This design was run with a modified .lib file in place of the original IHP SG13G2 PDK's. Gate delays, capacitances and power were changed (see the excerpt below), so these are not the results of the original IHP SG13G2. The PDK's .lef, .gds and wire RC files are unchanged.

--- src/rtl/branch_predict_resolve_if.sv ---
// branch_predict_resolve_if: IF lookup, EX resolve, redirect and statistics signals of the branch unit
interface branch_predict_resolve_if #(
  parameter int ADDR_W = 32,
  parameter int STAT_W = 16
);
  logic [ADDR_W-1:0] fetch_pc_i;
  logic              predict_taken_o;
  logic [ADDR_W-1:0] predict_target_o;
  logic              ex_valid_i;
  logic [ADDR_W-1:0] ex_pc_i;
  logic              ex_pred_taken_i;
  logic [ADDR_W-1:0] ex_pred_target_i;
  logic              branch_signal_i;
  logic              jump_signal_i;
  logic [2:0]        func_3_i;
  logic              zero_signal_i;
  logic              sign_bit_signal_i;
  logic              sltu_bit_signal_i;
  logic [ADDR_W-1:0] Branch_address_i;
  logic [ADDR_W-1:0] Alu_Jump_imm_i;
  logic              redirect_valid_o;
  logic [ADDR_W-1:0] redirect_pc_o;
  logic [STAT_W-1:0] branch_cnt_o;
  logic [STAT_W-1:0] mispred_cnt_o;
  modport slave (
    input  fetch_pc_i, ex_valid_i, ex_pc_i, ex_pred_taken_i, ex_pred_target_i,
           branch_signal_i, jump_signal_i, func_3_i, zero_signal_i, sign_bit_signal_i,
           sltu_bit_signal_i, Branch_address_i, Alu_Jump_imm_i,
    output predict_taken_o, predict_target_o, redirect_valid_o, redirect_pc_o,
           branch_cnt_o, mispred_cnt_o
  );
  modport master (
    output fetch_pc_i, ex_valid_i, ex_pc_i, ex_pred_taken_i, ex_pred_target_i,
           branch_signal_i, jump_signal_i, func_3_i, zero_signal_i, sign_bit_signal_i,
           sltu_bit_signal_i, Branch_address_i, Alu_Jump_imm_i,
    input  predict_taken_o, predict_target_o, redirect_valid_o, redirect_pc_o,
           branch_cnt_o, mispred_cnt_o
  );
endinterface

--- src/rtl/branch_predict_resolve.sv ---
// branch_predict_resolve: 2-bit counter branch predictor with EX-stage resolution, one-cycle redirect and stats
module branch_predict_resolve #(
  parameter int         ADDR_W      = 32,
  parameter int         BHT_ENTRIES = 16,
  parameter logic [1:0] CNT_INIT    = 2'b01,
  parameter int         STAT_W      = 16
) (
  input logic CLK,
  input logic RESET,
  branch_predict_resolve_if.slave bus
);
  localparam int IDX_W = $clog2(BHT_ENTRIES);
  typedef enum logic {IDLE, REDIR} state_t;
  state_t            state_q, state_d;
  logic [1:0]        cnt_q [BHT_ENTRIES];
  logic [ADDR_W-1:0] tgt_q [BHT_ENTRIES];
  logic [ADDR_W-1:0] redir_pc_q, redir_pc_d;
  logic [STAT_W-1:0] br_cnt_q, br_cnt_d, mis_cnt_q, mis_cnt_d;
  logic [IDX_W-1:0]  f_idx, e_idx;
  logic              accept, jmp, br, taken, mis;
  logic [1:0]        cnt_cur, cnt_d;
  logic              unused_pc_bits;
  assign f_idx = bus.fetch_pc_i[IDX_W+1:2];
  assign e_idx = bus.ex_pc_i[IDX_W+1:2];
  assign unused_pc_bits = ^{bus.fetch_pc_i[ADDR_W-1:IDX_W+2], bus.fetch_pc_i[1:0]};
  assign bus.predict_taken_o  = cnt_q[f_idx][1];
  assign bus.predict_target_o = tgt_q[f_idx];
  assign bus.redirect_valid_o = state_q == REDIR;
  assign bus.redirect_pc_o    = redir_pc_q;
  assign bus.branch_cnt_o     = br_cnt_q;
  assign bus.mispred_cnt_o    = mis_cnt_q;
  always_comb begin
    accept     = bus.ex_valid_i && state_q == IDLE;
    jmp        = accept && bus.jump_signal_i;
    br         = accept && !bus.jump_signal_i && bus.branch_signal_i && bus.func_3_i[2:1] != 2'b01;
    // func_3[0] inverts the base condition (beq/bne, blt/bge, bltu/bgeu)
    taken      = (bus.func_3_i[2] ? (bus.func_3_i[1] ? bus.sltu_bit_signal_i : bus.sign_bit_signal_i)
                                  : bus.zero_signal_i) ^ bus.func_3_i[0];
    mis        = br && (taken != bus.ex_pred_taken_i ||
                        (taken && bus.ex_pred_target_i != bus.Branch_address_i));
    cnt_cur    = cnt_q[e_idx];
    cnt_d      = taken ? (cnt_cur == 2'd3 ? cnt_cur : cnt_cur + 2'd1)
                       : (cnt_cur == 2'd0 ? cnt_cur : cnt_cur - 2'd1);
    state_d    = (jmp || mis) ? REDIR : IDLE;
    redir_pc_d = jmp ? bus.Alu_Jump_imm_i
               : mis ? (taken ? bus.Branch_address_i : bus.ex_pc_i + ADDR_W'(4))
               : redir_pc_q;
    br_cnt_d   = br ? br_cnt_q + STAT_W'(1) : br_cnt_q;
    mis_cnt_d  = mis ? mis_cnt_q + STAT_W'(1) : mis_cnt_q;
  end
  always_ff @(posedge CLK) begin
    if (RESET) begin
      state_q    <= IDLE;
      redir_pc_q <= '0;
      br_cnt_q   <= '0;
      mis_cnt_q  <= '0;
      for (int i = 0; i < BHT_ENTRIES; i++) begin
        cnt_q[i] <= CNT_INIT;
        tgt_q[i] <= '0;
      end
    end else begin
      state_q    <= state_d;
      redir_pc_q <= redir_pc_d;
      br_cnt_q   <= br_cnt_d;
      mis_cnt_q  <= mis_cnt_d;
      if (br) begin
        cnt_q[e_idx] <= cnt_d;
        if (taken) tgt_q[e_idx] <= bus.Branch_address_i;
      end
    end
  end
endmodule

--- src/flat_wrapper.sv ---
// flat-port wrapper written by rule: the top's interface ports become plain ports
module branch_predict_resolve_flat 
#(
  parameter int         ADDR_W      = 32,
  parameter int         BHT_ENTRIES = 16,
  parameter logic [1:0] CNT_INIT    = 2'b01,
  parameter int         STAT_W      = 16
)
  (CLK, RESET, bus_fetch_pc_i, bus_ex_valid_i, bus_ex_pc_i, bus_ex_pred_taken_i, bus_ex_pred_target_i, bus_branch_signal_i, bus_jump_signal_i, bus_func_3_i, bus_zero_signal_i, bus_sign_bit_signal_i, bus_sltu_bit_signal_i, bus_Branch_address_i, bus_Alu_Jump_imm_i, bus_predict_taken_o, bus_predict_target_o, bus_redirect_valid_o, bus_redirect_pc_o, bus_branch_cnt_o, bus_mispred_cnt_o);
  branch_predict_resolve_if #(.ADDR_W(ADDR_W), .STAT_W(STAT_W)) bus_i ();
  input logic CLK;
  input logic RESET;
  input wire logic [$bits(bus_i.fetch_pc_i)-1:0] bus_fetch_pc_i;
  input wire logic [$bits(bus_i.ex_valid_i)-1:0] bus_ex_valid_i;
  input wire logic [$bits(bus_i.ex_pc_i)-1:0] bus_ex_pc_i;
  input wire logic [$bits(bus_i.ex_pred_taken_i)-1:0] bus_ex_pred_taken_i;
  input wire logic [$bits(bus_i.ex_pred_target_i)-1:0] bus_ex_pred_target_i;
  input wire logic [$bits(bus_i.branch_signal_i)-1:0] bus_branch_signal_i;
  input wire logic [$bits(bus_i.jump_signal_i)-1:0] bus_jump_signal_i;
  input wire logic [$bits(bus_i.func_3_i)-1:0] bus_func_3_i;
  input wire logic [$bits(bus_i.zero_signal_i)-1:0] bus_zero_signal_i;
  input wire logic [$bits(bus_i.sign_bit_signal_i)-1:0] bus_sign_bit_signal_i;
  input wire logic [$bits(bus_i.sltu_bit_signal_i)-1:0] bus_sltu_bit_signal_i;
  input wire logic [$bits(bus_i.Branch_address_i)-1:0] bus_Branch_address_i;
  input wire logic [$bits(bus_i.Alu_Jump_imm_i)-1:0] bus_Alu_Jump_imm_i;
  output wire logic [$bits(bus_i.predict_taken_o)-1:0] bus_predict_taken_o;
  output wire logic [$bits(bus_i.predict_target_o)-1:0] bus_predict_target_o;
  output wire logic [$bits(bus_i.redirect_valid_o)-1:0] bus_redirect_valid_o;
  output wire logic [$bits(bus_i.redirect_pc_o)-1:0] bus_redirect_pc_o;
  output wire logic [$bits(bus_i.branch_cnt_o)-1:0] bus_branch_cnt_o;
  output wire logic [$bits(bus_i.mispred_cnt_o)-1:0] bus_mispred_cnt_o;
  assign bus_i.fetch_pc_i = bus_fetch_pc_i;
  assign bus_i.ex_valid_i = bus_ex_valid_i;
  assign bus_i.ex_pc_i = bus_ex_pc_i;
  assign bus_i.ex_pred_taken_i = bus_ex_pred_taken_i;
  assign bus_i.ex_pred_target_i = bus_ex_pred_target_i;
  assign bus_i.branch_signal_i = bus_branch_signal_i;
  assign bus_i.jump_signal_i = bus_jump_signal_i;
  assign bus_i.func_3_i = bus_func_3_i;
  assign bus_i.zero_signal_i = bus_zero_signal_i;
  assign bus_i.sign_bit_signal_i = bus_sign_bit_signal_i;
  assign bus_i.sltu_bit_signal_i = bus_sltu_bit_signal_i;
  assign bus_i.Branch_address_i = bus_Branch_address_i;
  assign bus_i.Alu_Jump_imm_i = bus_Alu_Jump_imm_i;
  assign bus_predict_taken_o = bus_i.predict_taken_o;
  assign bus_predict_target_o = bus_i.predict_target_o;
  assign bus_redirect_valid_o = bus_i.redirect_valid_o;
  assign bus_redirect_pc_o = bus_i.redirect_pc_o;
  assign bus_branch_cnt_o = bus_i.branch_cnt_o;
  assign bus_mispred_cnt_o = bus_i.mispred_cnt_o;
  branch_predict_resolve #(.ADDR_W(ADDR_W), .BHT_ENTRIES(BHT_ENTRIES), .CNT_INIT(CNT_INIT), .STAT_W(STAT_W)) u_core (.CLK(CLK), .RESET(RESET), .bus(bus_i));
endmodule
--- config.mk ---
export PLATFORM = ihp-sg13g2
export DESIGN_NAME = branch_predict_resolve_flat
export DESIGN_NICKNAME = d
export VERILOG_FILES = /design/src/rtl/branch_predict_resolve_if.sv /design/src/rtl/branch_predict_resolve.sv /design/src/flat_wrapper.sv
export SDC_FILE = /design/constraint.sdc
export NUM_CORES = 1
export LEC_CHECK = 0
export ABC_AREA = 1
export BUFFER_PORTS_ARGS = -buffer_cell sg13g2_buf_2
export CAP_MARGIN = 20
export CORE_MARGIN = 20
export CORE_UTILIZATION = 45
export CTS_CLUSTER_SIZE = 6
export DETAILED_ROUTE_END_ITERATION = 8
export HOLD_SLACK_MARGIN = 0.03
export LIB_FILES = /design/modified/sg13g2_stdcell_typ_1p20V_25C.lib
export MAX_ROUTING_LAYER = Metal4
export PLACE_DENSITY_LB_ADDON = 0.1
export SLEW_MARGIN = 30
export SYNTH_ARGS = -nofsm -noshare
export SYNTH_HDL_FRONTEND = slang
export SYNTH_SLANG_ARGS = --single-unit
--- constraint.sdc ---
create_clock -name CLK -period 4.6 [get_ports CLK]
set_input_delay 0.23 -clock CLK [delete_from_list [all_inputs] [get_ports CLK]]
set_output_delay 0.23 -clock CLK [all_outputs]
set_load 0.02 [all_outputs]
--- ihp-sg13g2_excerpts/config.mk ---
# From ihp-sg13g2/config.mk (excerpt)
# The design's config.mk overrides what is set with ?=.
export DONT_USE_CELLS += \
sg13g2_lgcp_1 \
sg13g2_sighold \
sg13g2_slgcp_1 \
sg13g2_dfrbp_2
export IO_PLACER_V ?= Metal2
export IO_PLACER_H ?= Metal3
export CORE_MARGIN ?= 17.5
export PLACE_DENSITY ?= 0.65
export MIN_ROUTING_LAYER    ?= Metal2
export MAX_ROUTING_LAYER    ?= Metal5
--- ihp-sg13g2_excerpts/tech.lef ---
# From ihp-sg13g2/lef/sg13g2_tech.lef (excerpt)
LAYER Metal2
  TYPE ROUTING ;
  DIRECTION VERTICAL ;
  PITCH 0.48 ;
  WIDTH 0.20 ;
END Metal2
LAYER Metal3
  TYPE ROUTING ;
  DIRECTION HORIZONTAL ;
  PITCH 0.42 ;
  WIDTH 0.20 ;
END Metal3
LAYER Metal4
  TYPE ROUTING ;
  DIRECTION VERTICAL ;
  PITCH 0.48 ;
  WIDTH 0.20 ;
END Metal4
LAYER Metal5
  TYPE ROUTING ;
  DIRECTION HORIZONTAL ;
  PITCH 0.42 ;
  WIDTH 0.20 ;
END Metal5
# From ihp-sg13g2/lef/sg13g2_stdcell.lef (excerpt)
SITE CoreSite
  CLASS CORE ;
  SIZE 0.48 BY 3.78 ;
END CoreSite
--- ihp-sg13g2_excerpts/setRC.tcl ---
# From ihp-sg13g2/setRC.tcl (excerpt)
# kohm/um and pF/um, for estimates until the routed wires are extracted.
set_layer_rc -layer Metal2 -resistance 2.53519E-03 -capacitance 1.69121E-04
set_layer_rc -layer Metal3 -resistance 1.54329E-03 -capacitance 1.82832E-04
set_layer_rc -layer Metal4 -resistance 6.31424E-04 -capacitance 1.66454E-04
set_layer_rc -layer Metal5 -resistance 6.84051E-04 -capacitance 8.57431E-05
set_wire_rc -signal -resistance 2.07259E-03 -capacitance 1.73072E-04
set_wire_rc -clock -resistance 2.48603E-03 -capacitance 1.44812E-04
--- ihp-sg13g2_excerpts/modified/cells.lib ---
/* modified .lib: these are not the original PDK's values */
/* Excerpt of the modified library that the flow read. It holds, for a selection of cell families,
   the type with the most total area after synthesis of run 1. It also covers part of the worst
   setup path after synthesis of run 1. Some of that path's arcs have their delay table, with only
   the index points near the path's slews and loads. The other tables are samples, cut to their
   first index points. Everything else is left out. */
/* /design/modified/sg13g2_stdcell_typ_1p20V_25C.lib (modified) */
library (sg13g2_stdcell_typ_1p20V_25C) {
  delay_model : table_lookup;
  capacitive_load_unit (1,pf);
  leakage_power_unit : "1pW";
  time_unit : "1ns";
  voltage_unit : "1V";
  nom_voltage : 1.2;
  power_lut_template (POWER_7x7ds1) {
    variable_1 : input_transition_time;
    variable_2 : total_output_net_capacitance;
  }
  lu_table_template (TIMING_DELAY_7x7ds1) {
    variable_1 : input_net_transition;
    variable_2 : total_output_net_capacitance;
  }
  power_lut_template (passive_POWER_7x1ds1) {
    variable_1 : input_transition_time;
  }
  cell (sg13g2_a22oi_1) {
    area : 10.8486;
    cell_leakage_power : 155.529;
    pin (Y) {
      direction : "output";
      function : "!((A1*A2)+(B1*B2))";
      max_capacitance : 0.3;
      timing () {
        related_pin : "A1";
        timing_sense : negative_unate;
        timing_type : combinational;
        cell_rise (TIMING_DELAY_7x7ds1) {
          index_1 ("0.0186, 0.0966");
          index_2 ("0.001, 0.0234, 0.039");
          values ( \
            "0.0886835, 0.304302, 0.452215", \
            "0.134526, 0.358924, 0.507449" \
          );
        }
      }
      internal_power () {
        related_pin : "B2";
        rise_power (POWER_7x7ds1) {
          index_1 ("0.0186, 0.0966");
          index_2 ("0.001, 0.0234");
          values ( \
            "0.00245076, 0.00268218", \
            "0.00219997, 0.00246803" \
          );
        }
      }
    }
    pin (A1) {
      direction : "input";
      capacitance : 0.00304154;
      rise_capacitance : 0.00301896;
      fall_capacitance : 0.00306412;
    }
    pin (A2) {
      direction : "input";
      capacitance : 0.00303378;
      rise_capacitance : 0.00308412;
      fall_capacitance : 0.00298344;
    }
    pin (B1) {
      direction : "input";
      capacitance : 0.00297711;
      rise_capacitance : 0.00311155;
      fall_capacitance : 0.00284269;
    }
    pin (B2) {
      direction : "input";
      capacitance : 0.00295508;
      rise_capacitance : 0.00301721;
      fall_capacitance : 0.00289296;
    }
  }
  cell (sg13g2_and2_1) {
    area : 9.072;
    cell_leakage_power : 127.977;
    pin (X) {
      direction : "output";
      function : "(A*B)";
      max_capacitance : 0.3;
    }
    pin (A) {
      direction : "input";
      capacitance : 0.00282224;
      rise_capacitance : 0.00282425;
      fall_capacitance : 0.00282022;
    }
    pin (B) {
      direction : "input";
      capacitance : 0.00281509;
      rise_capacitance : 0.00287434;
      fall_capacitance : 0.00275584;
    }
  }
  cell (sg13g2_and2_2) {
    area : 10.8864;
    pin (X) {
      direction : "output";
      function : "(A*B)";
      max_capacitance : 0.6;
      timing () {
        related_pin : "A";
        timing_sense : positive_unate;
        timing_type : combinational;
        cell_rise (TIMING_DELAY_7x7ds1) {
          index_1 ("0.0186, 0.0966, 0.174");
          index_2 ("0.001, 0.0468");
          values ( \
            "0.139537, 0.271842", \
            "0.201351, 0.335087", \
            "0.245594, 0.382566" \
          );
        }
      }
    }
    pin (A) {
      direction : "input";
      capacitance : 0.00281789;
      rise_capacitance : 0.00282233;
      fall_capacitance : 0.00281344;
    }
    pin (B) {
      direction : "input";
      capacitance : 0.00283407;
      rise_capacitance : 0.00289867;
      fall_capacitance : 0.00276948;
    }
  }
  cell (sg13g2_buf_1) {
    area : 7.2576;
    cell_leakage_power : 105.904;
    pin (X) {
      direction : "output";
      function : "A";
      max_capacitance : 0.3;
    }
    pin (A) {
      direction : "input";
      capacitance : 0.00316875;
      rise_capacitance : 0.00320982;
      fall_capacitance : 0.00312767;
    }
  }
  cell (sg13g2_buf_2) {
    area : 9.072;
    pin (X) {
      direction : "output";
      function : "A";
      max_capacitance : 0.6;
      timing () {
        related_pin : "A";
        timing_sense : positive_unate;
        timing_type : combinational;
        cell_rise (TIMING_DELAY_7x7ds1) {
          index_1 ("0.0186, 0.0966, 0.174");
          index_2 ("0.001, 0.0468");
          values ( \
            "0.09027, 0.203185", \
            "0.150549, 0.265204", \
            "0.18955, 0.306591" \
          );
        }
      }
    }
    pin (A) {
      direction : "input";
      capacitance : 0.00366696;
      rise_capacitance : 0.0037282;
      fall_capacitance : 0.00360573;
    }
  }
  cell (sg13g2_dfrbpq_1) {
    area : 48.9888;
    cell_leakage_power : 393.097;
    pin (Q) {
      direction : "output";
      function : "IQ";
      max_capacitance : 0.3;
      timing () {
        related_pin : "CLK";
        timing_sense : non_unate;
        timing_type : rising_edge;
        cell_fall (TIMING_DELAY_7x7ds1) {
          index_1 ("0.0186, 0.0966");
          index_2 ("0.001, 0.0234");
          values ( \
            "0.23297, 0.315768", \
            "0.28976, 0.372748" \
          );
        }
      }
    }
    pin (CLK) {
      direction : "input";
      capacitance : 0.00379446;
      rise_capacitance : 0.00406801;
      fall_capacitance : 0.00347532;
      internal_power () {
        rise_power (passive_POWER_7x1ds1) {
          index_1 ("0.0186, 0.0966, 0.174");
          values ( \
            "0.00961072, 0.00927463, 0.0092976" \
          );
        }
      }
    }
    pin (D) {
      direction : "input";
      capacitance : 0.00194488;
      rise_capacitance : 0.00193106;
      fall_capacitance : 0.00195872;
    }
    pin (RESET_B) {
      direction : "input";
      capacitance : 0.00696872;
      rise_capacitance : 0.00698233;
      fall_capacitance : 0.00695738;
    }
    ff (IQ,IQN) {
      clear : "RESET_B'";
      clocked_on : "CLK";
      next_state : "D";
    }
  }
  cell (sg13g2_inv_1) {
    area : 5.4432;
    cell_leakage_power : 49.1425;
    pin (Y) {
      direction : "output";
      function : "!(A)";
      max_capacitance : 0.3;
    }
    pin (A) {
      direction : "input";
      capacitance : 0.00389973;
      rise_capacitance : 0.00397011;
      fall_capacitance : 0.00382937;
    }
  }
  cell (sg13g2_inv_2) {
    area : 7.2576;
    pin (Y) {
      direction : "output";
      function : "!(A)";
      max_capacitance : 0.6;
      timing () {
        related_pin : "A";
        timing_sense : negative_unate;
        timing_type : combinational;
        cell_rise (TIMING_DELAY_7x7ds1) {
          index_1 ("0.0966, 0.174");
          index_2 ("0.001, 0.0468, 0.078");
          values ( \
            "0.0397229, 0.149525, 0.202602", \
            "0.0487653, 0.188924, 0.248371" \
          );
        }
      }
    }
    pin (A) {
      direction : "input";
      capacitance : 0.00771784;
      rise_capacitance : 0.0078559;
      fall_capacitance : 0.00757976;
    }
  }
  cell (sg13g2_mux2_1) {
    area : 18.144;
    cell_leakage_power : 221.705;
    pin (X) {
      direction : "output";
      function : "(!S*A0)+(S*A1)";
      max_capacitance : 0.3;
      timing () {
        related_pin : "A0";
        timing_sense : positive_unate;
        timing_type : combinational;
        cell_rise (TIMING_DELAY_7x7ds1) {
          index_1 ("0.0186, 0.0966, 0.174");
          index_2 ("0.001, 0.0234");
          values ( \
            "0.118199, 0.223855", \
            "0.171331, 0.277485", \
            "0.207488, 0.314977" \
          );
        }
      }
    }
    pin (A0) {
      direction : "input";
      capacitance : 0.00278055;
      rise_capacitance : 0.00282301;
      fall_capacitance : 0.00273808;
    }
    pin (A1) {
      direction : "input";
      capacitance : 0.00288461;
      rise_capacitance : 0.0029269;
      fall_capacitance : 0.00284232;
    }
    pin (S) {
      direction : "input";
      capacitance : 0.00505031;
      rise_capacitance : 0.00509659;
      fall_capacitance : 0.00500403;
    }
  }
  cell (sg13g2_nand2_1) {
    area : 7.2576;
    cell_leakage_power : 104.807;
    pin (Y) {
      direction : "output";
      function : "!(A*B)";
      max_capacitance : 0.3;
    }
    pin (A) {
      direction : "input";
      capacitance : 0.00392486;
      rise_capacitance : 0.00398159;
      fall_capacitance : 0.00386814;
    }
    pin (B) {
      direction : "input";
      capacitance : 0.00405024;
      rise_capacitance : 0.0042106;
      fall_capacitance : 0.00388987;
    }
  }
  cell (sg13g2_nand2_2) {
    area : 10.8864;
    pin (Y) {
      direction : "output";
      function : "!(A*B)";
      max_capacitance : 0.6;
      timing () {
        related_pin : "A";
        timing_sense : negative_unate;
        timing_type : combinational;
        cell_fall (TIMING_DELAY_7x7ds1) {
          index_1 ("0.0186, 0.0966");
          index_2 ("0.001, 0.0468, 0.078");
          values ( \
            "0.0441368, 0.204294, 0.310026", \
            "0.0773761, 0.270117, 0.377134" \
          );
        }
      }
    }
    pin (A) {
      direction : "input";
      capacitance : 0.0076046;
      rise_capacitance : 0.00773054;
      fall_capacitance : 0.00747868;
    }
    pin (B) {
      direction : "input";
      capacitance : 0.00776986;
      rise_capacitance : 0.00809514;
      fall_capacitance : 0.00744457;
    }
  }
  cell (sg13g2_nor2_1) {
    area : 7.2576;
    cell_leakage_power : 111.947;
    pin (Y) {
      direction : "output";
      function : "!(A+B)";
      max_capacitance : 0.3;
      internal_power () {
        related_pin : "B";
        rise_power (POWER_7x7ds1) {
          index_1 ("0.0186, 0.0966");
          index_2 ("0.001, 0.0234, 0.039");
          values ( \
            "0.00206115, 0.00244667, 0.00244898", \
            "0.00198418, 0.00221294, 0.00224572" \
          );
        }
      }
    }
    pin (A) {
      direction : "input";
      capacitance : 0.00346638;
      rise_capacitance : 0.00343389;
      fall_capacitance : 0.00349887;
    }
    pin (B) {
      direction : "input";
      capacitance : 0.00332773;
      rise_capacitance : 0.00341176;
      fall_capacitance : 0.00324369;
    }
  }
  cell (sg13g2_nor2b_2) {
    area : 12.7008;
    pin (Y) {
      direction : "output";
      function : "!(A+!B_N)";
      max_capacitance : 0.6;
      timing () {
        related_pin : "A";
        timing_sense : negative_unate;
        timing_type : combinational;
        cell_rise (TIMING_DELAY_7x7ds1) {
          index_1 ("0.0966, 0.174");
          index_2 ("0.001, 0.0468");
          values ( \
            "0.0548967, 0.2164", \
            "0.0660224, 0.25233" \
          );
        }
      }
    }
    pin (A) {
      direction : "input";
      capacitance : 0.00646568;
      rise_capacitance : 0.0066439;
      fall_capacitance : 0.00628748;
    }
    pin (B_N) {
      direction : "input";
      capacitance : 0.00305574;
      rise_capacitance : 0.00310652;
      fall_capacitance : 0.00300495;
    }
  }
  cell (sg13g2_o21ai_1) {
    area : 9.072;
    cell_leakage_power : 120.308;
    pin (Y) {
      direction : "output";
      function : "!((A1+A2)*B1)";
      max_capacitance : 0.3;
      timing () {
        related_pin : "A1";
        timing_sense : negative_unate;
        timing_type : combinational;
        cell_rise (TIMING_DELAY_7x7ds1) {
          index_1 ("0.0186, 0.0966, 0.174");
          index_2 ("0.001, 0.0234, 0.039");
          values ( \
            "0.0975886, 0.326495, 0.483237", \
            "0.139209, 0.373807, 0.530961", \
            "0.166271, 0.414297, 0.572027" \
          );
        }
      }
    }
    pin (A1) {
      direction : "input";
      capacitance : 0.00492246;
      rise_capacitance : 0.0050577;
      fall_capacitance : 0.00478722;
    }
    pin (A2) {
      direction : "input";
      capacitance : 0.00487728;
      rise_capacitance : 0.00515021;
      fall_capacitance : 0.00460434;
    }
    pin (B1) {
      direction : "input";
      capacitance : 0.00468606;
      rise_capacitance : 0.00481745;
      fall_capacitance : 0.00455467;
    }
  }
  cell (sg13g2_or3_1) {
    area : 12.7008;
    cell_leakage_power : 82.9076;
    pin (X) {
      direction : "output";
      function : "(A+B+C)";
      max_capacitance : 0.3;
      timing () {
        related_pin : "A";
        timing_sense : positive_unate;
        timing_type : combinational;
        cell_rise (TIMING_DELAY_7x7ds1) {
          index_1 ("0.0186, 0.0966, 0.174");
          index_2 ("0.001, 0.0234, 0.039");
          values ( \
            "0.0613286, 0.125587, 0.167112", \
            "0.10017, 0.164803, 0.20629", \
            "0.126577, 0.192248, 0.233698" \
          );
        }
      }
    }
    pin (A) {
      direction : "input";
      capacitance : 0.00262017;
      rise_capacitance : 0.00263086;
      fall_capacitance : 0.0026095;
    }
    pin (B) {
      direction : "input";
      capacitance : 0.00255291;
      rise_capacitance : 0.00259002;
      fall_capacitance : 0.00251579;
    }
    pin (C) {
      direction : "input";
      capacitance : 0.00242711;
      rise_capacitance : 0.00252438;
      fall_capacitance : 0.00232985;
    }
  }
  cell (sg13g2_tiehi) {
    area : 7.2576;
    cell_leakage_power : 51.6788;
    pin (L_HI) {
      direction : "output";
      function : "1";
    }
  }
  cell (sg13g2_xnor2_1) {
    area : 14.5152;
    cell_leakage_power : 196.715;
    pin (Y) {
      direction : "output";
      function : "!(A^B)";
      max_capacitance : 0.3;
      timing () {
        related_pin : "A";
        timing_sense : non_unate;
        timing_type : combinational;
        cell_rise (TIMING_DELAY_7x7ds1) {
          index_1 ("0.0186, 0.0966");
          index_2 ("0.001, 0.0234");
          values ( \
            "0.0908415, 0.311313", \
            "0.136836, 0.365034" \
          );
        }
      }
    }
    pin (A) {
      direction : "input";
      capacitance : 0.00652128;
      rise_capacitance : 0.00655978;
      fall_capacitance : 0.00648278;
    }
    pin (B) {
      direction : "input";
      capacitance : 0.00590244;
      rise_capacitance : 0.00592715;
      fall_capacitance : 0.00587773;
    }
  }
}
(results with the modified .lib)
# Yosys cells after proc, flatten, opt, wreduce, memory -nomap -nowiden
# Memory sizes are Yosys's and may differ from the RTL's.
# Cells that the tools add are included.
op_classes:
  addsub: 5
  eq_ne: 4
  n_mux: 24
  n_bitwise: 2
  n_reduce_logical: 14
ops:
  columns: ["operator", "n"]
  rows:
  - ["$mux 32", 4]
  - ["$add 16x1->16 const B", 2]
  - ["$add 32x3->32 const B", 1]
  - ["$ne 32x32->1", 1]
  - ["$reduce_or 32->1", 1]
  - ["$mux 1", 14]
  - ["$mux 2", 4]
  - ["$mux 4", 2]
  - ["$logic_and 1x1->1", 7]
  - ["$add 2x1->2 const B", 1]
  - ["$eq 2x2->1 const B", 1]
  - ["$logic_not 2->1", 1]
  - ["$logic_or 1x1->1", 2]
  - ["$ne 2x1->1 const B", 1]
  - ["$reduce_bool 2->1", 1]
  - ["$reduce_or 2->1", 1]
  - ["$sub 2x1->2 const B", 1]
  - ["$logic_not 1->1", 1]
  - ["$ne 1x1->1", 1]
  - ["$not 1->1", 1]
  - ["$xor 1x1->1", 1]
totals:
  regBits: 65
  ramBits: 544
  input_bits: 172
  out_inout_bits: 98
  wordCells: 55
  mem_count: 2
memory_table:
  columns: ["memory", "words", "width", "read_ports", "rd_clocked_by_memory_dff", "wr", "line", "text"]
  rows:
  - ["u_core.tgt_q", 16, 32, 1, 0, 16, "branch_predict_resolve.sv:16", "logic [ADDR_W-1:0] tgt_q [BHT_ENTRIES];"]
  - ["u_core.cnt_q", 16, 2, 2, 0, 16, "branch_predict_resolve.sv:15", "logic [1:0] cnt_q [BHT_ENTRIES];"]

# Logic depth before layout (Yosys ltp)
# Gate-level depths: netlist of run 1.
logic_depth:
  word_depth: 10
  depth_mapped: 30
  ltp_nobuf: 29

# Worst setup path after synthesis of run 1
# Ideal clock, no wire load.
synth_timing:
  path_type: "reg2reg"
  from: "register u_core.state_q (netlist: u_core.bus.redirect_valid_o)"
  to: "register u_core.br_cnt_q[15] (netlist: u_core.bus.branch_cnt_o[15])"
  setup_ns: 0.201
  arrival_ns: 3.202
  t_required_ns: 4.399
  setup_slack_ns: 1.196
  stages_incl_launch_ff: 29
  path_buffers: 1
  synth_period_minus_slack_ns: 3.404
  cell_sequence: "dfrbpq_1 -> nor2b_1 -> and2_1 -> buf_2 -> inv_2 -> nor3_2 -> and2_2 -> nand2_1 -> inv_2 -> nand2_1 -> nor2b_2 -> nand2_1 -> inv_1 -> nand2_1 -> inv_1 -> nand2_1 -> inv_2 -> nand2_1 -> inv_2 -> nand2_1 -> inv_1 -> nand2_1 -> inv_2 -> nand2_2 -> nor2b_2 -> nand2_1 -> inv_1 -> nor2_1 -> nor3_1"
synth_between:
  elab_chain_cells: 5
synth_rtl:
  columns: ["element", "line", "text"]
  rows:
  - ["from (decl)", "branch_predict_resolve.sv:14", "state_t state_q, state_d;"]
  - ["from (signal assigned)", "branch_predict_resolve.sv:62", "state_q <= state_d;"]
  - ["$not 1->1", "branch_predict_resolve.sv:33", "accept = bus.ex_valid_i && state_q == IDLE;"]
  - ["$logic_and 1x1->1", "branch_predict_resolve.sv:33", null]
  - ["$logic_and 1x1->1 (3 in series)", "branch_predict_resolve.sv:35", "br = accept && !bus.jump_signal_i && bus.branch_signal_i && bus.func_3_i[2:1] != 2'b01;"]
  - ["to (signal assigned)", "branch_predict_resolve.sv:64", "br_cnt_q <= br_cnt_d;"]
  - ["to (decl)", "branch_predict_resolve.sv:18", "logic [STAT_W-1:0] br_cnt_q, br_cnt_d, mis_cnt_q, mis_cnt_d;"]
# No other way between the ends.
# A chain may end at the register's enable or synchronous reset.

# Worst setup path in the final report of run 1
layout_timing:
  from: "input port bus_ex_pc_i[2]"
  to: "register u_core.redir_pc_q[31] (netlist: u_core.bus.redirect_pc_o[31])"
layout_between:
  elab_chain_cells: 4
layout_rtl:
  columns: ["element", "line", "text"]
  rows:
  - ["from (decl)", "flat_wrapper.sv:15", "input wire logic [$bits(bus_i.ex_pc_i)-1:0] bus_ex_pc_i;"]
  - ["$add 32x3->32", "branch_predict_resolve.sv:46", ": mis ? (taken ? bus.Branch_address_i : bus.ex_pc_i + ADDR_W'(4))"]
  - ["$mux 32 (2 in series)", "branch_predict_resolve.sv:46", null]
  - ["$mux 32", "branch_predict_resolve.sv:45", "redir_pc_d = jmp ? bus.Alu_Jump_imm_i"]
  - ["to (signal assigned)", "branch_predict_resolve.sv:63", "redir_pc_q <= redir_pc_d;"]
  - ["to (decl)", "branch_predict_resolve.sv:17", "logic [ADDR_W-1:0] redir_pc_q, redir_pc_d;"]
# No other way between the ends. The select of a mux whose other input is x is not followed.

# Cells and area after synthesis of run 1, for the excerpt's cell types
synth_cell_usage:
  columns: ["cell", "n", "total_area_um2"]
  rows:
  - ["dfrbpq_1", 609, 29834.2]
  - ["a22oi_1", 583, 6324.7]
  - ["nor2_1", 558, 4049.7]
  - ["inv_1", 701, 3815.7]
  - ["buf_1", 332, 2409.5]
  - ["o21ai_1", 41, 372.0]
  - ["nand2_1", 41, 297.6]
  - ["or3_1", 16, 203.2]
  - ["mux2_1", 11, 199.6]
  - ["xnor2_1", 10, 145.2]
  - ["nand2_2", 11, 119.8]
  - ["nor2b_2", 5, 63.5]
  - ["inv_2", 7, 50.8]
  - ["and2_1", 3, 27.2]
  - ["buf_2", 3, 27.2]
  - ["and2_2", 1, 10.9]
  - ["tiehi", 1, 7.3]
  - ["types not in the excerpt (18)", 764, 7428.2]
  - ["all cells", 3697, 55386.1]

# Worst setup path after synthesis of run 1, arc by arc
# Ideal clock, no wire load.
synth_path_start:
  path_type: "reg2reg"
  launch_clk_at_ns: 0.0000
synth_path_arcs:
  columns: ["cell", "pins", "edge_in_out", "input_transition_ns", "fanout", "output_load_pF", "cell_delay_ns"]
  rows:
  - ["dfrbpq_1", "CLK to Q", "rise to fall", 0.0000, 2, 0.0232, 0.3016]
  - ["nor2b_1", "A to Y", "fall to rise", 0.1182, 2, 0.0069, 0.1083]
  - ["and2_1", "B to X", "rise to rise", 0.0973, 1, 0.0037, 0.1878]
  - ["buf_2", "A to X", "rise to rise", 0.0530, 3, 0.0190, 0.1616]
  - ["inv_2", "A to Y", "rise to fall", 0.0821, 3, 0.0122, 0.0590]
  - ["nor3_2", "C to Y", "fall to rise", 0.0417, 3, 0.0097, 0.0992]
  - ["and2_2", "A to X", "rise to rise", 0.1070, 3, 0.0108, 0.2360]
  - ["nand2_1", "A to Y", "rise to fall", 0.0751, 1, 0.0076, 0.1244]
  - ["inv_2", "A to Y", "fall to rise", 0.1165, 3, 0.0108, 0.0672]
  - ["nand2_1", "A to Y", "rise to fall", 0.0545, 2, 0.0101, 0.1310]
  - ["nor2b_2", "A to Y", "fall to rise", 0.1376, 3, 0.0108, 0.0983]
  - ["nand2_1", "A to Y", "rise to fall", 0.0866, 1, 0.0038, 0.1017]
  - ["(+5 left out)", null, null, null, null, null, null]
  - ["nand2_1", "A to Y", "rise to fall", 0.0545, 1, 0.0076, 0.1125]
  - ["inv_2", "A to Y", "fall to rise", 0.1165, 3, 0.0108, 0.0672]
  - ["nand2_1", "A to Y", "rise to fall", 0.0545, 1, 0.0038, 0.0852]
  - ["inv_1", "A to Y", "fall to rise", 0.0854, 3, 0.0108, 0.0872]
  - ["nand2_1", "A to Y", "rise to fall", 0.0740, 1, 0.0076, 0.1238]
  - ["inv_2", "A to Y", "fall to rise", 0.1165, 3, 0.0145, 0.0768]
  - ["nand2_2", "A to Y", "rise to fall", 0.0629, 2, 0.0101, 0.0986]
  - ["nor2b_2", "A to Y", "fall to rise", 0.1002, 3, 0.0108, 0.0903]
  - ["nand2_1", "A to Y", "rise to fall", 0.0808, 2, 0.0071, 0.1238]
  - ["inv_1", "A to Y", "fall to rise", 0.1124, 2, 0.0068, 0.0776]
  - ["nor2_1", "B to Y", "rise to fall", 0.0625, 1, 0.0032, 0.0432]
  - ["nor3_1", "C to Y", "fall to rise", 0.0523, 1, 0.0019, 0.0794]
synth_path_end:
  arrival_ns: 3.2021
  t_required_ns: 4.3985
  setup_slack_ns: 1.1964

(results with the modified .lib)
==> impl_metrics.csv, run 1 <==
group,metric,value,unit
sta,worst_slack,0.1465,ns
critical_path,worst-r2r-cell-count,13,
sta,drv_fanout,1,
final_layout,syn2layout_area_growth,26.07,%
cts,clkTransAtPathRegs,0.05,ns
power,powerDensity,184.8,nW/µm²
global_routing,grt-ovfl-total,0,
yosys,yosys_warnings,1,
routing,drc,0,
cts,clockBufferDepth,3,
yosys,ys_types,35,
sta,max_freq,224.5,MHz
sta,finalSetupTns,0,ns
routing,drt_iter0_drc,1914,
routing,drt_wl_total,145400,µm
place,dp_hpwl,111200,µm
final_layout,mostFrequentLayoutCells,"701 x inv_1, 609 x dfrbpq_1, 609 x tiehi",
hold_path,hold_depth,6,
routing,routedWlPerCell,30.01,µm
sta,slew_headroom,0.5841,
final_layout,layout-drive-gt1-share,0.09307,
yosys,synth_seq_area_share,0.5387,
yosys,syn_avg_cell_area,14.99,µm²
sta,fin_crit_sh,0.9682,
hold_path,hold_class,"in -> reg",
global_routing,grt_pass1_wl,213800,µm
routing,routed-wl-metal3,63970,µm
cts,root_buffer,"buf_16",
floorplanning,tap_cells,0,
power,power,12.91,mW
global_routing,grt.total_usage,0.1677,
sta,fin_skew,0.01744,ns
cts,cts_tree,"built",
cts,worstSkewPairLatency,0.71,ns
place,place_worst_setup_slack,0.6124,ns
critical_path,crit_type,"in -> reg",
routing,routed.top_layer,"Metal4",
yosys,synth_area_leaders,"dfrbpq_1 54%, a22oi_1 11%, nor2_1 7.3%, inv_1 6.9%, nor3_1 5.5%",
final_layout,num_antenna_cells,0,
cts,clock-sinks,609,
final_layout,fillCellCount,6737,
yosys,syn_inst,3697,
critical_path,crit_arrival,4.98,ns
place,dp_cells,4636,
critical_path,cp-start-kind,"primary input",
floorplanning,core-area,121900,µm²
sta,slew_violations,0,
power,ir_worst_vdd,13.38,mV
routing,drt-metal2-wl,73200,µm
routing,dr_wl_metal4,8269,µm
cts,cts_max_level,4,
critical_path,path_max_fanout,5,
routing,drt_first_pass_iters,7,
floorplanning,start_util,0.4547,
job,drv_cap,0,
global_routing,antenna_found_initial,0,
critical_path,required,5.13,ns
floorplanning,num_io_pins,270,
final_layout,fin_cells,4846,
final_layout,final_common_cell,"inv_1",
final_layout,seqCellArea,29830,µm²
floorplanning,row_count,92,
routing,vias,28334,
sta,finalSetupViolations,0,
status,status,"complete, but fails checks",
final_layout,nNetsFinal,5009,
critical_path,max_stage_delay,0.63,ns
floorplanning,die_h,390.9,µm
yosys,yosysTopAreaCell,"dfrbpq_1",
status,violations,"max-fanout violations",
critical_path,worst_path_most_repeated_cell,"nand2_2",
floorplanning,chipWidth,390.9,µm
routing,antenna_left,0,
floorplanning,die_area,152800,µm²
critical_path,crit_chain,"buf_2 > nand2_2 > nor3_2 > nand2_2 > nor4_2 > nand2_2 > nor4_2 > nand2_2 > nor4_2 > nand2_2 > nor4_2 > nand2_2 > nor4_2 > nand2b_2 > nor4_1 > nor3_1 > nor2b_2 > nor2b_1 > dlygate4sd3_1 > nor2b_2 > dlygate4sd3_1",
global_routing,grt_max_degree,17,
yosys,synth_area,55410,µm²
sta,post-route-min-period,4.454,ns
yosys,synth.top_cell.area_share,0.5387,
sta,hold_violations,0,
yosys,ys_ff_latch,609,
sta,worst_pin_slew,1.043,ns
place,gp_congestion,0.6344,
final_layout,multiInputGateArea,19180,µm²
global_routing,grt_pass1_vias,27962,
routing,avgViaCountPerCell,5.847,
cts,numCtsBuffers,119,
critical_path,critical_path.endpoint_type,"register",
place,io_buffer_count,241,
critical_path,crit_slowest_cell,"dlygate4sd3_1",
power,p_leak,3257,nW
where the power goes:
part | switching, mW | total (mW) | internal, mW
clock | 2.31 | 5.84 | 3.53
combinational | 0.597 | 0.836 | 0.239
sequential | 0.0117 | 6.23 | 6.22
total | 2.92 | 12.9 | 9.99
metal layers:
metal | up-vias | global-route usage
Metal1 | 14372 | -
Metal2 | 13028 | 0.2987
Metal3 | 934 | 0.1922
Metal4 | 0 | 0.006139
Metal5 | - | -
state kept, by name (all words and copies together), names as in the netlist:
| signal | count |
|---|---|
| u_core.bus.mispred_cnt_o | 16 |
| u_core.bus.redirect_pc_o | 32 |
| u_core.bus.branch_cnt_o | 16 |
| u_core.bus.redirect_valid_o | 1 |
| u_core.cnt_q | 32 |
| u_core.tgt_q | 512 |
per-stage QoR:
stage | utilization | cell area [µm²] | hold slack, ns
after global placement | 0.5146 | 62700 | 0.4431
after global routing | 0.5733 | 69850 | 0.05822
after CTS | 0.5728 | 69800 | 0.03607
after floorplan | - | 59820 | 0.3917
after detailed placement | 0.5146 | 62700 | 0.4546
final | 0.5733 | 69850 | 0.1248
kinds of logic after synthesis:
| logic type | share of synthesized area |
|---|---|
| DFF | 0.5387 |
| other | 0.0001310 |
| xor gates and xnor gates | 0.004455 |
| buffers and inverters | 0.1155 |
| muxes | 0.003604 |
| and+or+nand+nor | 0.1803 |
| AOI/OAI and AO/OA | 0.1573 |
cells in the mapped netlist, drive strengths merged:
| library cell | n |
|---|---|
| xnor2 | 10 |
| nor4 | 25 |
| nand2b | 1 |
| inv | 709 |
| or2 | 22 |
| xor2 | 7 |
| dfrbpq | 609 |
| tiehi | 1 |
| a21o | 10 |
| nand2 | 52 |
| mux2 | 11 |
| nand4 | 5 |
| buf | 339 |
| nor3 | 341 |
| nand3 | 14 |
| nor2b | 144 |
| or3 | 16 |
| and2 | 4 |
| a21oi | 160 |
| nor2 | 562 |
| a221oi | 30 |
| a22oi | 583 |
| o21ai | 41 |
| nand3b | 1 |
worst max-delay path, delay by kind of cell:
| family | cells | cell delay [ns] |
|---|---|---|
| and+or+nand+nor | 18 | 3.36 |
| buffers and inverters | 3 | 1.38 |
final timing paths:
path / start / to / slack, ns
max: bus_ex_pc_i[2] / u_core.bus.redirect_pc_o[31]$_SDFFE_PP0P_ / 0.15
min: bus_ex_pc_i[0] / u_core.bus.redirect_pc_o[0]$_SDFFE_PP0P_ / 0.12
max reg2reg: u_core.bus.redirect_valid_o$_SDFF_PP0_ / u_core.bus.redirect_pc_o[31]$_SDFFE_PP0P_ / 0.75
min reg2reg: u_core.bus.branch_cnt_o[13]$_SDFFE_PP0P_ / u_core.bus.branch_cnt_o[13]$_SDFFE_PP0P_ / 0.47
cell type report:
type                    count  share of cell area
inverters                 709             0.05551
multi-input cells        2039              0.2746
flip-flops and latches    609              0.4271
repair buffers            750             0.09543
tie cells                 609             0.06327
clock buffers             130             0.08410
repair_timing:
item | CTS | global route
setup buffers | 0 | 5
resized for setup | 0 | 2
endpoints found under the hold margin | 79 | 0
hold buffers | 75 | 0
setup endpoints to repair | 0 | 1
Note: power is estimated with default switching activity, not from simulation.
==> inputs of run 2 (changes only) <==
--- a/config.mk
+++ b/config.mk
@@ -8,6 +8,7 @@
 export ABC_AREA = 1
 export BUFFER_PORTS_ARGS = -buffer_cell sg13g2_buf_2
 export CAP_MARGIN = 20
+export CORE_ASPECT_RATIO = 1.25
 export CORE_MARGIN = 20
 export CORE_UTILIZATION = 45
 export CTS_CLUSTER_SIZE = 6
(results with the modified .lib)
==> run 2 against run 1 <==
Compared with the run above:
- the run still ends with max-fanout violations unresolved
- core utilization decreased by 0.21 points
- worst setup slack improved by 0.30 ns
- cell area decreased by 0.23%
- maximum frequency increased by 7.3%
- register-to-register slack got worse by 0.13 ns
- hold slack got worse by 0.022 ns
- global-route usage increased by 0.24 points
- power about the same
- critical path type unchanged
- critical endpoint is now u_core.bus.redirect_pc_o[19]$_SDFFE_PP0P_
- largest power group unchanged
==> impl_metrics.csv, run 2 (synthesized netlist as in run 1, its figures left out) <==
group,metric,value,unit
critical_path,r2r_setup_slack,0.62,ns
final_layout,nNetsFinal,4987,
power,ir_worst_vdd,4.340,mV
critical_path,crit_chain,"dlygate4sd3_1 > buf_2 > a22oi_1 > nor2b_1 > nand4_1 > or3_1 > nor4_1 > nor2_1 > inv_4 > buf_1 > buf_1 > buf_1 > nor3_1 > a221oi_1 > dlygate4sd3_1 > nor2_1",
cts,worstSkewPairLatency,0.71,ns
floorplanning,chipWidth,353.9,µm
final_layout,fillCellCount,6790,
place,gp_congestion,0.7531,
routing,dr_wl_metal4,6950,µm
routing,drt_first_pass_iters,5,
sta,drv_fanout,1,
final_layout,top_register,"u_core.tgt_q",
floorplanning,core-area,122000,µm²
power,p_clk_frac,0.452,
floorplanning,row_count,103,
global_routing,grt.total_usage,0.1701,
final_layout,seqCellArea,29830,µm²
final_layout,largest_register_ffs,512,
sta,max_freq,240.9,MHz
sta,finalSetupViolations,0,
routing,vias,28271,
cts,numCtsBuffers,119,
cts,cts_tree,"built",
sta,post-route-min-period,4.151,ns
hold_path,hold_class,"in -> reg",
cts,cts_max_level,4,
cts,clock-sinks,609,
cts,clockBufferDepth,3,
cts,clkTransAtPathRegs,0.04,ns
global_routing,grt_max_degree,17,
critical_path,worst_path_most_repeated_cell,"buf_1",
global_routing,grt_pass1_wl,216400,µm
power,p_int,9.993,mW
routing,drt_wl_total,148000,µm
floorplanning,tap_cells,0,
sta,fin_skew,0.01510,ns
floorplanning,die_h,432.3,µm
final_layout,multiInputGateArea,19170,µm²
sta,slew_headroom,0.6737,
power,swShare,0.2264,
routing,routed-wl-metal3,68250,µm
cts,ctsResizeCount,0,
final_layout,final_common_cell,"inv_1",
critical_path,path_max_fanout,8,
global_routing,grt_pass1_vias,28128,
critical_path,critical_path.endpoint_type,"register",
critical_path,worst-r2r-cell-count,14,
status,violations,"max-fanout violations",
critical_path,cp-start-kind,"primary input",
routing,drc,0,
critical_path,crit_slowest_cell,"dlygate4sd3_1",
routing,avgViaCountPerCell,5.860,
global_routing,grt-ovfl-total,0,
critical_path,max_stage_delay,0.71,ns
status,status,"complete, but fails checks",
place,dp_hpwl,112800,µm
critical_path,crit_arrival,4.64,ns
floorplanning,die_area,153000,µm²
power,power,12.92,mW
sta,slew_violations,0,
final_layout,num_antenna_cells,0,
sta,worst_pin_slew,0.8182,ns
critical_path,required,5.09,ns
critical_path,crit_type,"in -> reg",
hold_path,hold_depth,3,
sta,hold_violations,0,
power,p_comb_frac,0.065,
cts,root_buffer,"buf_16",
place,io_buffer_count,241,
power,p_sw,2.926,mW
sta,fin_crit_sh,0.9024,
floorplanning,num_io_pins,270,
routing,routedWlPerCell,30.68,µm
floorplanning,start_util,0.4540,
sta,rsz0062_at_grt,"false",
routing,drt-metal2-wl,72820,µm
final_layout,layout-drive-gt1-share,0.09308,
job,drv_cap,0,
power,powerDensity,185.4,nW/µm²
sta,finalSetupTns,0,ns
routing,antenna_left,0,
routing,drt_iter0_drc,1767,
power,pwr-share-seq,0.483,
power,p_leak,3270,nW
final_layout,mostFrequentLayoutCells,"701 x inv_1, 609 x dfrbpq_1, 609 x tiehi",
final_layout,syn2layout_area_growth,25.79,%
global_routing,antenna_found_initial,0,
[run 2: cell types whose count changed in the layout (fill, tap and decap cells not counted), sizes merged]
cell and delta:
buf -17, dlygate4sd3 -5
[run 2: final timing paths]
path	start	to
worst max-delay path	bus_Branch_address_i[29]	u_core.bus.redirect_pc_o[19]$_SDFFE_PP0P_
worst max register to register	u_core.bus.redirect_valid_o$_SDFF_PP0_	u_core.bus.redirect_pc_o[19]$_SDFFE_PP0P_
worst min-delay path	bus_Branch_address_i[2]	u_core.tgt_q[10][2]$_SDFFCE_PN0P_
worst min register to register	u_core.bus.branch_cnt_o[2]$_SDFFE_PP0P_	u_core.bus.branch_cnt_o[2]$_SDFFE_PP0P_
[run 2: power by group through the flow]
stage | logic (mW) | registers, mW | clock network [mW]
detailed placement | 0.787 | 6.32 | 0
finish | 0.842 | 6.24 | 5.85
floorplan | 0.460 | 6.33 | 0
global route | 0.924 | 6.23 | 6.08
CTS | 0.829 | 6.23 | 5.87
global placement | 0.787 | 6.32 | 0
[run 2: cell type report]
cell class / instances / area share
timing repair buffer: 728 / 0.09359
tie: 609 / 0.06342
inverter: 709 / 0.05563
multi-input combinational: 2039 / 0.2750
sequential: 609 / 0.4281
clock buffer: 130 / 0.08429
[run 2: repair_timing]
| item | in CTS | in global routing |
|---|---|---|
| setup buffers | 0 | 0 |
| setup endpoints to repair | 0 | 0 |
| hold buffers | 69 | 1 |
| hold endpoints to repair | 69 | 1 |
[run 2: metal layers]
metal / vias up / track usage / share of wire
Metal1: 14321 / - / -
Metal2: 13103 / 0.2940 / 0.49
Metal3: 847 / 0.2033 / 0.46
Metal4: 0 / 0.004593 / 0.047
Metal5: - / - / 0
[run 2: worst max-delay path: cells and delay by family]
kind            cells  cell delay [ns]
compound gates      2             0.39
buf+inv             7             2.88
simple gates        7             1.13
[run 2: metrics by stage]
step	instance area [µm²]	hold slack, ns	worst slack [ns]	util	std cells
2_1_floorplan	59820	0.3917	1.196	-	4305
3_3_place_gp	62680	0.4502	0.6448	0.5136	4624
3_5_place_dp	62680	0.4576	0.6281	0.5136	4624
4_1_cts	69680	0.03863	0.5679	0.5710	4823
5_1_grt	69700	0.04505	0.2015	0.5711	4824
6_report	69700	0.1028	0.4488	0.5711	4824
